<file path="config.mk">
export PLATFORM = asap7
export DESIGN_NAME = cic_ctrl_flat
export DESIGN_NICKNAME = d
export VERILOG_FILES = /design/src/rtl/cic_ctrl_if.sv /design/src/rtl/cic_ctrl.sv /design/src/flat_wrapper.sv
export SDC_FILE = /design/constraint.sdc
export NUM_CORES = 1
export LEC_CHECK = 0
export BUFFER_PORTS_ARGS = -buffer_cell BUFx4_ASAP7_75t_R
export CORE_MARGIN = 1.5
export CORE_UTILIZATION = 55
export CORNER = TC
export CTS_CLUSTER_SIZE = 24
export DETAILED_ROUTE_END_ITERATION = 6
export PLACE_DENSITY = 0.76
export SETUP_SLACK_MARGIN = 10.0
export SLEW_MARGIN = 20
export SYNTH_ARGS = -nofsm -noshare
export SYNTH_HDL_FRONTEND = slang
export SYNTH_SLANG_ARGS = --single-unit
</file>
<file path="constraint.sdc">
# times in ps, capacitances in fF
create_clock -name i_clk -period 350 [get_ports i_clk]
set_input_delay 35 -clock i_clk [delete_from_list [all_inputs] [get_ports i_clk]]
set_output_delay 35 -clock i_clk [all_outputs]
set_load 0.5 [all_outputs]
</file>
<file path="src/rtl/cic_ctrl_if.sv">
// Downstream sample stream of the CIC acquisition controller: data word plus valid/ready handshake.
interface cic_ctrl_if #(
    parameter int unsigned O_WIDTH = 19
);
    logic [O_WIDTH-1:0] o_data;
    logic               o_valid;
    logic               i_ready;

    modport master (output o_data, output o_valid, input i_ready);
    modport slave  (input o_data, input o_valid, output i_ready);
endinterface

</file>
<file path="src/rtl/cic_ctrl.sv">
// Acquisition controller for one CIC decimator: flush, discard settling samples,
// capture N decimated samples (or run continuously) into a valid/ready stream.
module cic_ctrl #(
    parameter int unsigned O_WIDTH        = 19,
    parameter int unsigned SETTLE_SAMPLES = 5,
    parameter int unsigned FLUSH_CYCLES   = 2,
    parameter int unsigned CNT_BITS       = 8
) (
    input  logic                i_clk,
    input  logic                i_rst_n,
    input  logic                i_start,
    input  logic                i_stop,
    input  logic [CNT_BITS-1:0] i_num_samples,
    input  logic [O_WIDTH-1:0]  i_cic_data,
    input  logic                i_cic_clk,
    output logic                o_cic_en,
    output logic                o_cic_rst,
    output logic                o_busy,
    output logic                o_done,
    output logic                o_overrun,
    cic_ctrl_if.master          stream
);
    localparam logic [CNT_BITS-1:0] FLUSH_LAST  =
        CNT_BITS'((FLUSH_CYCLES > 0) ? FLUSH_CYCLES - 1 : 0);
    localparam logic [CNT_BITS-1:0] SETTLE_LAST =
        CNT_BITS'((SETTLE_SAMPLES > 0) ? SETTLE_SAMPLES - 1 : 0);

    typedef enum logic [2:0] {IDLE, FLUSH, SETTLE, RUN, DRAIN} state_e;

    state_e              state_q, state_d;
    logic                cic_clk_q;
    logic                cic_en_q, cic_en_d;
    logic                cic_rst_q, cic_rst_d;
    logic                busy_q;
    logic                done_q, done_d;
    logic                overrun_q, overrun_d;
    logic                valid_q, valid_d;
    logic [O_WIDTH-1:0]  data_q, data_d;
    logic [CNT_BITS-1:0] num_q, num_d;
    logic [CNT_BITS-1:0] flush_q, flush_d;
    logic [CNT_BITS-1:0] settle_q, settle_d;
    logic [CNT_BITS-1:0] sample_q, sample_d;
    logic                stb;
    logic                xfer;

    assign stb  = i_cic_clk & ~cic_clk_q;
    assign xfer = valid_q & stream.i_ready;

    // State and output registers
    always_ff @(posedge i_clk or negedge i_rst_n) begin
        if (!i_rst_n) begin
            state_q   <= IDLE;
            cic_clk_q <= 1'b0;
            cic_en_q  <= 1'b0;
            cic_rst_q <= 1'b0;
            busy_q    <= 1'b0;
            done_q    <= 1'b0;
            overrun_q <= 1'b0;
            valid_q   <= 1'b0;
            data_q    <= '0;
            num_q     <= '0;
            flush_q   <= '0;
            settle_q  <= '0;
            sample_q  <= '0;
        end else begin
            state_q   <= state_d;
            cic_clk_q <= i_cic_clk;
            cic_en_q  <= cic_en_d;
            cic_rst_q <= cic_rst_d;
            busy_q    <= (state_d != IDLE);
            done_q    <= done_d;
            overrun_q <= overrun_d;
            valid_q   <= valid_d;
            data_q    <= data_d;
            num_q     <= num_d;
            flush_q   <= flush_d;
            settle_q  <= settle_d;
            sample_q  <= sample_d;
        end
    end

    // Next-state and next-output logic
    always_comb begin
        state_d   = state_q;
        cic_en_d  = cic_en_q;
        cic_rst_d = 1'b0;
        done_d    = 1'b0;
        overrun_d = overrun_q;
        valid_d   = valid_q & ~stream.i_ready;
        data_d    = data_q;
        num_d     = num_q;
        flush_d   = flush_q;
        settle_d  = settle_q;
        sample_d  = sample_q;

        case (state_q)
            IDLE: begin
                cic_en_d = 1'b0;
                if (i_start) begin
                    state_d   = FLUSH;
                    cic_rst_d = 1'b1;
                    num_d     = i_num_samples;
                    overrun_d = 1'b0;
                    valid_d   = 1'b0;
                    flush_d   = '0;
                    settle_d  = '0;
                    sample_d  = '0;
                end
            end
            FLUSH: begin
                cic_en_d  = 1'b0;
                cic_rst_d = 1'b1;
                flush_d   = flush_q + CNT_BITS'(1);
                if (flush_q == FLUSH_LAST) begin
                    cic_rst_d = 1'b0;
                    cic_en_d  = 1'b1;
                    state_d   = (SETTLE_SAMPLES == 0) ? RUN : SETTLE;
                end
            end
            SETTLE: begin
                cic_en_d = 1'b1;
                if (stb) begin
                    settle_d = settle_q + CNT_BITS'(1);
                    if (settle_q == SETTLE_LAST) state_d = RUN;
                end
            end
            RUN: begin
                cic_en_d = 1'b1;
                if (stb) begin
                    sample_d = sample_q + CNT_BITS'(1);
                    if (!valid_q || stream.i_ready) begin
                        data_d  = i_cic_data;
                        valid_d = 1'b1;
                    end else begin
                        overrun_d = 1'b1;
                    end
                    // Continuous mode (N=0) never matches; the counter just wraps
                    if ((num_q != '0) && (sample_d == num_q)) begin
                        state_d  = DRAIN;
                        cic_en_d = 1'b0;
                    end
                end
            end
            DRAIN: begin
                cic_en_d = 1'b0;
                if (!valid_q || xfer) begin
                    state_d = IDLE;
                    done_d  = 1'b1;
                end
            end
            default: begin
                state_d  = IDLE;
                cic_en_d = 1'b0;
            end
        endcase

        // Abort overrides everything, including a coincident start
        if ((state_q != IDLE) && i_stop) begin
            state_d   = IDLE;
            cic_en_d  = 1'b0;
            cic_rst_d = 1'b0;
            valid_d   = 1'b0;
            done_d    = 1'b0;
        end
    end

    assign o_cic_en       = cic_en_q;
    assign o_cic_rst      = cic_rst_q;
    assign o_busy         = busy_q;
    assign o_done         = done_q;
    assign o_overrun      = overrun_q;
    assign stream.o_data  = data_q;
    assign stream.o_valid = valid_q;
endmodule

</file>
<file path="src/flat_wrapper.sv">
// flat-port wrapper written by rule: the top's interface ports become plain ports
module cic_ctrl_flat 
#(
    parameter int unsigned O_WIDTH        = 19,
    parameter int unsigned SETTLE_SAMPLES = 5,
    parameter int unsigned FLUSH_CYCLES   = 2,
    parameter int unsigned CNT_BITS       = 8
)
  (i_clk, i_rst_n, i_start, i_stop, i_num_samples, i_cic_data, i_cic_clk, o_cic_en, o_cic_rst, o_busy, o_done, o_overrun, stream_o_data, stream_o_valid, stream_i_ready);
  cic_ctrl_if #(.O_WIDTH(O_WIDTH)) stream_i ();
  input  logic i_clk;
  input  logic i_rst_n;
  input  logic i_start;
  input  logic i_stop;
  input  logic [CNT_BITS-1:0] i_num_samples;
  input  logic [O_WIDTH-1:0] i_cic_data;
  input  logic i_cic_clk;
  output logic o_cic_en;
  output logic o_cic_rst;
  output logic o_busy;
  output logic o_done;
  output logic o_overrun;
  output wire logic [$bits(stream_i.o_data)-1:0] stream_o_data;
  output wire logic [$bits(stream_i.o_valid)-1:0] stream_o_valid;
  input wire logic [$bits(stream_i.i_ready)-1:0] stream_i_ready;
  assign stream_o_data = stream_i.o_data;
  assign stream_o_valid = stream_i.o_valid;
  assign stream_i.i_ready = stream_i_ready;
  cic_ctrl #(.O_WIDTH(O_WIDTH), .SETTLE_SAMPLES(SETTLE_SAMPLES), .FLUSH_CYCLES(FLUSH_CYCLES), .CNT_BITS(CNT_BITS)) u_core (.i_clk(i_clk), .i_rst_n(i_rst_n), .i_start(i_start), .i_stop(i_stop), .i_num_samples(i_num_samples), .i_cic_data(i_cic_data), .i_cic_clk(i_cic_clk), .o_cic_en(o_cic_en), .o_cic_rst(o_cic_rst), .o_busy(o_busy), .o_done(o_done), .o_overrun(o_overrun), .stream(stream_i));
endmodule
</file>
* Yosys cells after proc, flatten, opt, wreduce, memory -nomap -nowiden
Cells that the tools add are included.
Operators by class: $add $sub $neg 3, eq/ne operators 11, mux-type cells 36, bitwise gates (word level) 5, reduce and logical (&&, ||, !) cells 18
Operators by type and width (count):
- $pmux W8 S2 | 3
- $add A8 B1 Y8 const B | 3
- $mux W3 | 8
- $mux W8 | 3
- $mux W1 | 17
- $pmux W3 S5 | 1
- $reduce_and A3 Y1 | 3
- $eq A8 B1 Y1 const B | 1
- $eq A8 B3 Y1 const B | 1
- $eq A8 B8 Y1 | 1
- $reduce_bool A8 Y1 | 1
- $eq A3 B2 Y1 const B | 2
- $pmux W1 S2 | 3
- $reduce_bool A2 Y1 | 3
- $reduce_bool A3 Y1 | 2
- $ne A2 B1 Y1 const B | 2
- $ne A2 B2 Y1 const B | 2
- $reduce_and A2 Y1 | 2
- $reduce_and A4 Y1 | 1
- $and A1 B1 Y1 | 3
- $eq A3 B1 Y1 const B | 1
- $eq A3 B3 Y1 const B | 1
- $logic_not A3 Y1 | 1
- $pmux W1 S3 | 1
- other kinds (4) | 7
Storage, ports and cells: flip-flop bits (word level) 61, input bits 33, output and inout bits 25, word-level logic and storage cells 86

* Depth between registers and ports, before layout
Gate-level depths: netlist of the first run.
depth in word-level cells 8, depth in mapped cells 8, mapped depth without buffers 6

* Least setup slack after synthesis of the first run
Ideal clock, no wire load.
kind register to register, start point register u_core.sample_q[0], end point register u_core.state_q[1], library setup time 18.8 ps, arrival time 282.4 ps, data required time 331.2 ps, slack 48.8 ps, cell stages (with the launch flop) 9, buffers on the path 2, period minus slack after synthesis 301.2 ps, cell sequence DFFASRHQNx1 BUFx6f OR5x1 BUFx6f OR3x1 XNOR2x1 NAND3x1 OA21x2 OA21x2
On the way: cells in the longest elaborated chain, start to end 7
RTL lines:
- start, declared | RTL line cic_ctrl.sv:42 | logic [CNT_BITS-1:0] sample_q, sample_d;
- start signal, assigned | RTL line cic_ctrl.sv:78 | sample_q <= sample_d;
- $add A8 B1 Y8 | RTL line cic_ctrl.sv:130 | sample_d = sample_q + CNT_BITS'(1);
- $eq A8 B8 Y1 | RTL line cic_ctrl.sv:138 | if ((num_q != '0) && (sample_d == num_q)) begin
- $logic_and A1 B1 Y1 | RTL line cic_ctrl.sv:138
- $mux W3 | RTL line cic_ctrl.sv:138
- $mux W3 | RTL line cic_ctrl.sv:129 | if (stb) begin
- $pmux W3 S5 | RTL line cic_ctrl.sv:96 | case (state_q)
- $mux W3 | RTL line cic_ctrl.sv:158 | if ((state_q != IDLE) && i_stop) begin
- end signal, assigned | RTL line cic_ctrl.sv:66 | state_q <= state_d;
- end, declared | RTL line cic_ctrl.sv:30 | state_e state_q, state_d;
Every way passes these cells. A chain may end at the register's enable or synchronous reset.

* Final worst setup path of the first run
start point register u_core.sample_q[4], end point register u_core.state_q[1]
Same word-level chain as after synthesis.

==> qor.yml, run 1 <==
routing:
  m2_length_microns: 355
  viasPerCell: 6.104
  avgRoutedWirePerCell_microns: 1.592
  route.detailed.drc: 0
  wl_microns: 871
  m4_length_microns: 75
  m3WireLength_microns: 415
  vias: 3339
  drtIter0Drc: 89
  drt-pass1-iter-count: 4
  drtAntennaViolNets: 0
critical_path:
  r2r_cells: 6
  critPathMaxFanout: 7
  path_class: "reg2reg"
  setup.worst_path.start: "u_core.sample_q[4]"
  arrival_ps: 357
  cp.required_ps: 393
  reg2reg_slack_ps: 36
  rr_startpoint: "u_core.sample_q[4]"
  crit_path_end_kind: "register"
  cp-start-kind: "register"
min_path:
  worstHoldStart: "stream_i_ready"
  hold_class: "in2reg"
  hold_depth: 3
placement:
  gp_congestion: 0.5324
  io_buffer_count: 57
  placed_cells: 502
  placed_cell_area_sq_um: 55.86
  hpwl_microns: 641.5
timing:
  clock-skew-final_ps: 5.482
  period_minus_slack_ps: 314.3
  finalCritPeriodShare: 0.8980
  tightest_slew_ps: 142.6
  rsz0062_at_grt: "no"
  hold_viol: 0
  relSlewSlack: 0.5544
  setup_viol_count_final: 0
  drv_slew: 0
  fin_setup_tns_ps: 0
  timing.fmax_mhz: 3182
finish:
  design_area_sq_um: 59.65
  nets: 510
  diodes: 0
  area_growth_pct: 29.83
  fin_util: 0.7335
  fin_cells: 547
  layout-drive-gt1-share: 0.3243
clock_tree:
  cts-hold-fix-buffers: 30
  cts_root_buffer: "BUFx2"
  clkSinkCount: 60
  clk_latency_ps: 61
  htreeDepth: 3
  cts_tree: "done"
  cts_resized: 0
  numCtsBuffers: 9
  clk_pin_slew_ps: 30
  cts_max_path_buffers: 2
  cts_setup_buffers: 0
logic_synthesis:
  ys_seq_elements: 60
  synthFlopType: "DFFASRHQNx1"
  synth_warnings: 1
  postSynthAreaPerCell_sq_um: 0.1414
  yosysSeqAreaShare: 0.4951
  yosysUniqueCellTypes: 29
  syn_inst: 325
  syn_area_sq_um: 45.94
  synthArstFlopShare: 1.000
global_routing:
  grt_pass1_wl_microns: 1458
  overflow: 0
  grt_usage: 0.07358
  grt_pass1_vias: 3134
  grt_start_max_net_pins: 61
pwr:
  power_density_nw_per_um2: 14660
  vdd_drop_max_v: 0.004306
  p_leak_uw: 0.04223
floorplanning:
  start_util: 0.5650
  io_pins: 58
  rows: 33
  die_h_microns: 12.14
  fp.dieW_microns: 12.14
  coreArea_sq_um: 81.31
  dieArea_sq_um: 147.4
status:
  status: "finished clean"
run:
  drv_cap: 0
## where the power goes
part | internal, uW | switching [uW]
sequential | 270 | 68.8
clock | 73.3 | 72.6
combinational | 235 | 155
total | 578 | 297
## critical path, cell delays in order (launching register included)
cell,delay (ps)
DFFASRHQNx1,78
OR5x1,77
OR3x1,47
XNOR2x1,30
NAND3x1,18
OA21x2,24
OA21x2,21
## routing by layer
layer	track usage	part of all wire	vias up
M2	0.1742	0.41	1818
M4	0.01872	0.086	24
M6	0	0	0
M3	0.1441	0.48	181
M5	0.02313	0.028	0
M7	0	0	-
M1	-	-	1316
## flip-flops by register name, summed over array words and instances, names as in the netlist
register,flops
u_core.stream.o_data,19
u_core.o_busy,1
u_core.num_q,8
u_core.settle_q,8
u_core.o_cic_rst,1
u_core.cic_clk_q,1
u_core.flush_q,8
u_core.state_q,3
u_core.o_overrun,1
u_core.stream.o_valid,1
u_core.o_done,1
u_core.sample_q,8
## cells by family after synthesis
kind of cell | count (synthesis) | synth area share
AO/OA/AOI/OAI | 86 | 0.1815
XOR/XNOR | 11 | 0.03872
buffers and inverters | 57 | 0.06474
flip-flops | 60 | 0.4951
other | 1 | 0.0009521
AND/OR/NAND/NOR | 110 | 0.2190
## synthesized netlist by cell type, types with 5 or more instances
library cell   n  area share
NOR2x1        32       0.061
OR2x2          8       0.015
OA21x2        16       0.036
OAI21x1       12       0.030
OR4x1          5       0.011
NAND2x1       12       0.023
AND3x1        13       0.025
OR3x1         16       0.030
AND4x1         6       0.013
DFFASRHQNx1   60        0.50
BUFx2          6      0.0095
AO21x1        51       0.097
AND2x2        12       0.023
INVx1         46       0.044
XNOR2x2        7       0.024
## final timing paths
check	end
max	u_core.state_q[1]
min	u_core.state_q[2]
max reg2reg	u_core.state_q[1]
min reg2reg	u_core.settle_q[6]
max in group asynchronous	u_core.settle_q[0]
min in group asynchronous	u_core.stream.o_data[14]
## layout by cell type, fill, tap and decap left out, types with 13 or more instances in the layout
master / n
AND3x1: 13
AO21x1: 51
BUFx2: 39
BUFx4: 57
DFFASRHQNx1: 60
INVx1: 46
NOR2x1: 32
OA21x2: 16
OR3x1: 16
TIEHIx1: 60
## stage by stage
step | total power (uW) | setup slack, ps | hold WS, ps
floorplan | 619.7 | 48.83 | 13.84
global placement | 724.1 | 45.83 | 48.22
detailed placement | 730.0 | 41.51 | 48.29
CTS | 877.9 | 37.34 | 1.909
global route | 909.2 | 29.99 | 0.09381
finish | 874.7 | 35.68 | 3.794
## cell type report
class	instances	area [sq um]
sequential	60	22.74
inverter	47	2.070
multi-input combinational	207	20.18
fill	427	21.67
timing repair buffer	92	8.500
tap	66	1.925
tie	60	2.624
clock inverter	2	0.1604
clock buffer	13	1.443
Power figures use the tool's default switching activity.
==> inputs of run 2 (changes only) <==
Settings changed: MAX_ROUTING_LAYER set to M5.
==> run 2 against run 1 <==
  * Register-to-register slack barely moved
  * Core utilization fell by 0.23 points
  * First-iteration DRC count fell by 7.9%
  * Critical endpoint is now u_core.state_q[2]
  * Clock-buffer cell count did not move
  * Combinational power barely moved
  * Largest power group unchanged
  * Critical path depth did not move
==> qor.yml, run 2 (synthesized netlist as in run 1, its figures left out) <==
critical_path:
  path_class: "reg2reg"  # unchanged
  arrival_ps: 357  # about the same
  cp-start-kind: "register"  # unchanged
  cp.required_ps: 393  # about the same
  cp_cell_sequence: "OR5x1 -> AND2x4 -> OR4x1 -> AO221x1 -> OR3x1 -> AOI21x1"  # was OR5x1 -> OR3x1 -> XNOR2x1 -> NAND3x1 -> OA21x2 -> OA21x2
  cp_slowest_stage_delay_ps: 78  # about the same
  critical-path-slowest-cell: "DFFASRHQNx1"  # unchanged
  crit_path_end_kind: "register"  # unchanged
  critPathMaxFanout: 7  # unchanged
global_routing:
  grt_pass1_vias: 3050  # was 3134
  grt_start_max_net_pins: 61  # unchanged
  grt_usage: 0.09408  # was 0.07358
  overflow: 0  # unchanged
  grt_pass1_wl_microns: 1432  # was 1458 microns
finish:
  layout-drive-gt1-share: 0.3257  # was 0.3243
  area_growth_pct: 29.42  # was 29.83%
  nets: 510  # unchanged
  largest_reg_flops: 19  # unchanged
  fin_util: 0.7312  # was 0.7335
  mostFrequentLayoutCells: "DFFASRHQNx1 (60), TIEHIx1 (60), BUFx4 (57), AO21x1 (51), INVx1 (46)"  # unchanged
  diodes: 0  # unchanged
  design_area_sq_um: 59.46  # was 59.65 sq um
clock_tree:
  cts_tree: "done"  # unchanged
  htreeDepth: 3  # unchanged
  numCtsBuffers: 9  # unchanged
  cts_root_buffer: "BUFx2"  # unchanged
  clkSinkCount: 60  # unchanged
  cts_resized: 0  # unchanged
  cts_max_path_buffers: 2  # unchanged
  clk_pin_slew_ps: 30  # about the same
  cts_setup_buffers: 0  # unchanged
  cts-hold-fix-buffers: 30  # unchanged
  clk_latency_ps: 62  # was 61 ps
pwr:
  vdd_drop_max_v: 0.004285  # was 0.004306 V
  p_leak_uw: 0.04183  # was 0.04223 uW
  power_density_nw_per_um2: 14430  # was 14660 nW/um^2
floorplanning:
  io_pins: 58  # unchanged
  dieArea_sq_um: 147.4  # unchanged
  coreArea_sq_um: 81.31  # unchanged
  fp.dieW_microns: 12.14  # unchanged
  rows: 33  # unchanged
  start_util: 0.5650  # unchanged
  die_h_microns: 12.14  # unchanged
timing:
  setup_viol_count_final: 0  # unchanged
  clock-skew-final_ps: 5.617  # was 5.482 ps
  drv_slew: 0  # unchanged
  finalCritPeriodShare: 0.8984  # was 0.8980
  timing.fmax_mhz: 3180  # was 3182 MHz
  rsz0062_at_grt: "no"  # unchanged
  relSlewSlack: 0.5349  # was 0.5544
  fin_setup_tns_ps: 0  # unchanged
  hold_viol: 0  # unchanged
  tightest_slew_ps: 148.8  # was 142.6 ps
  period_minus_slack_ps: 314.4  # was 314.3 ps
placement:
  placed_cell_area_sq_um: 55.86  # unchanged
  io_buffer_count: 57  # unchanged
  gp_congestion: 0.5475  # was 0.5324
  hpwl_microns: 631  # was 641.5 microns
status:
  status: "finished clean"  # unchanged
run:
  drv_cap: 0  # unchanged
routing:
  viasPerCell: 6.155  # was 6.104
  wl_microns: 867  # was 871 microns
  drtIter0Drc: 82  # was 89
  avgRoutedWirePerCell_microns: 1.582  # was 1.592 microns
  route.detailed.drc: 0  # unchanged
  drtAntennaViolNets: 0  # unchanged
  drt-pass1-iter-count: 4  # unchanged
  vias: 3373  # was 3339
min_path:
  hold_class: "in2reg"  # unchanged
-- run 2: worst paths after layout --
path	from	endpoint	slack, ps	depth (start not counted)
max reg2reg	u_core.sample_q[4]	u_core.state_q[2]	36	6
min in group asynchronous	i_rst_n	u_core.stream.o_data[14]	10	2
min reg2reg	u_core.settle_q[6]	u_core.settle_q[6]	62	1
max	u_core.sample_q[4]	u_core.state_q[2]	36	6
min	stream_i_ready	u_core.state_q[2]	3	3
max in group asynchronous	i_rst_n	u_core.settle_q[0]	297	2
-- run 2: final cells by class --
type                            instances  area (sq um)
Fill cell                             404         21.86
Tie cell                               60         2.624
Clock inverter                          3        0.2333
Inverter                               47         2.070
Sequential cell                        60         22.74
Multi-Input combinational cell        207         20.18
Timing Repair Buffer                   92         8.500
Tap cell                               66         1.925
Clock buffer                           13         1.181
-- run 2: power by group --
group | internal, uW | leakage (uW) | total (uW) | switching [uW]
sequential | 270 | 0.00979 | 339 | 69.0
combinational | 235 | 0.0305 | 390 | 155
clock | 56.2 | 0.00155 | 129 | 72.9
-- run 2: metrics by stage --
| step | worst slack (ps) | instances | hold WS [ps] | total power (uW) |
|---|---|---|---|---|
| after detailed placement | 40.28 | 502 | 48.49 | 729.3 |
| after global placement | 45.78 | 502 | 48.23 | 724.1 |
| after floorplan | 48.83 | 384 | 13.84 | 619.7 |
| after CTS | 36.71 | 548 | 2.761 | 860.4 |
| final | 35.57 | 548 | 3.447 | 857.7 |
| after global routing | 31.06 | 548 | 1.651 | 890.8 |
-- run 2: critical path: cells and delay by family, from the launching register on --
family	cells	cell delay [ps]
flip-flops	1	78
AND/OR/NAND/NOR	4	173
AO/OA/AOI/OAI	2	45
-- run 2: routing by layer --
layer / vias to the layer above / wire length, microns / track usage
M1: 1317 / - / -
M3: 179 / 406 / 0.1388
M5: 0 / 25 / 0.02368
M7: - / 0 / -
M2: 1853 / 363 / 0.1725
M6: 0 / 0 / -
M4: 24 / 71 / 0.01872
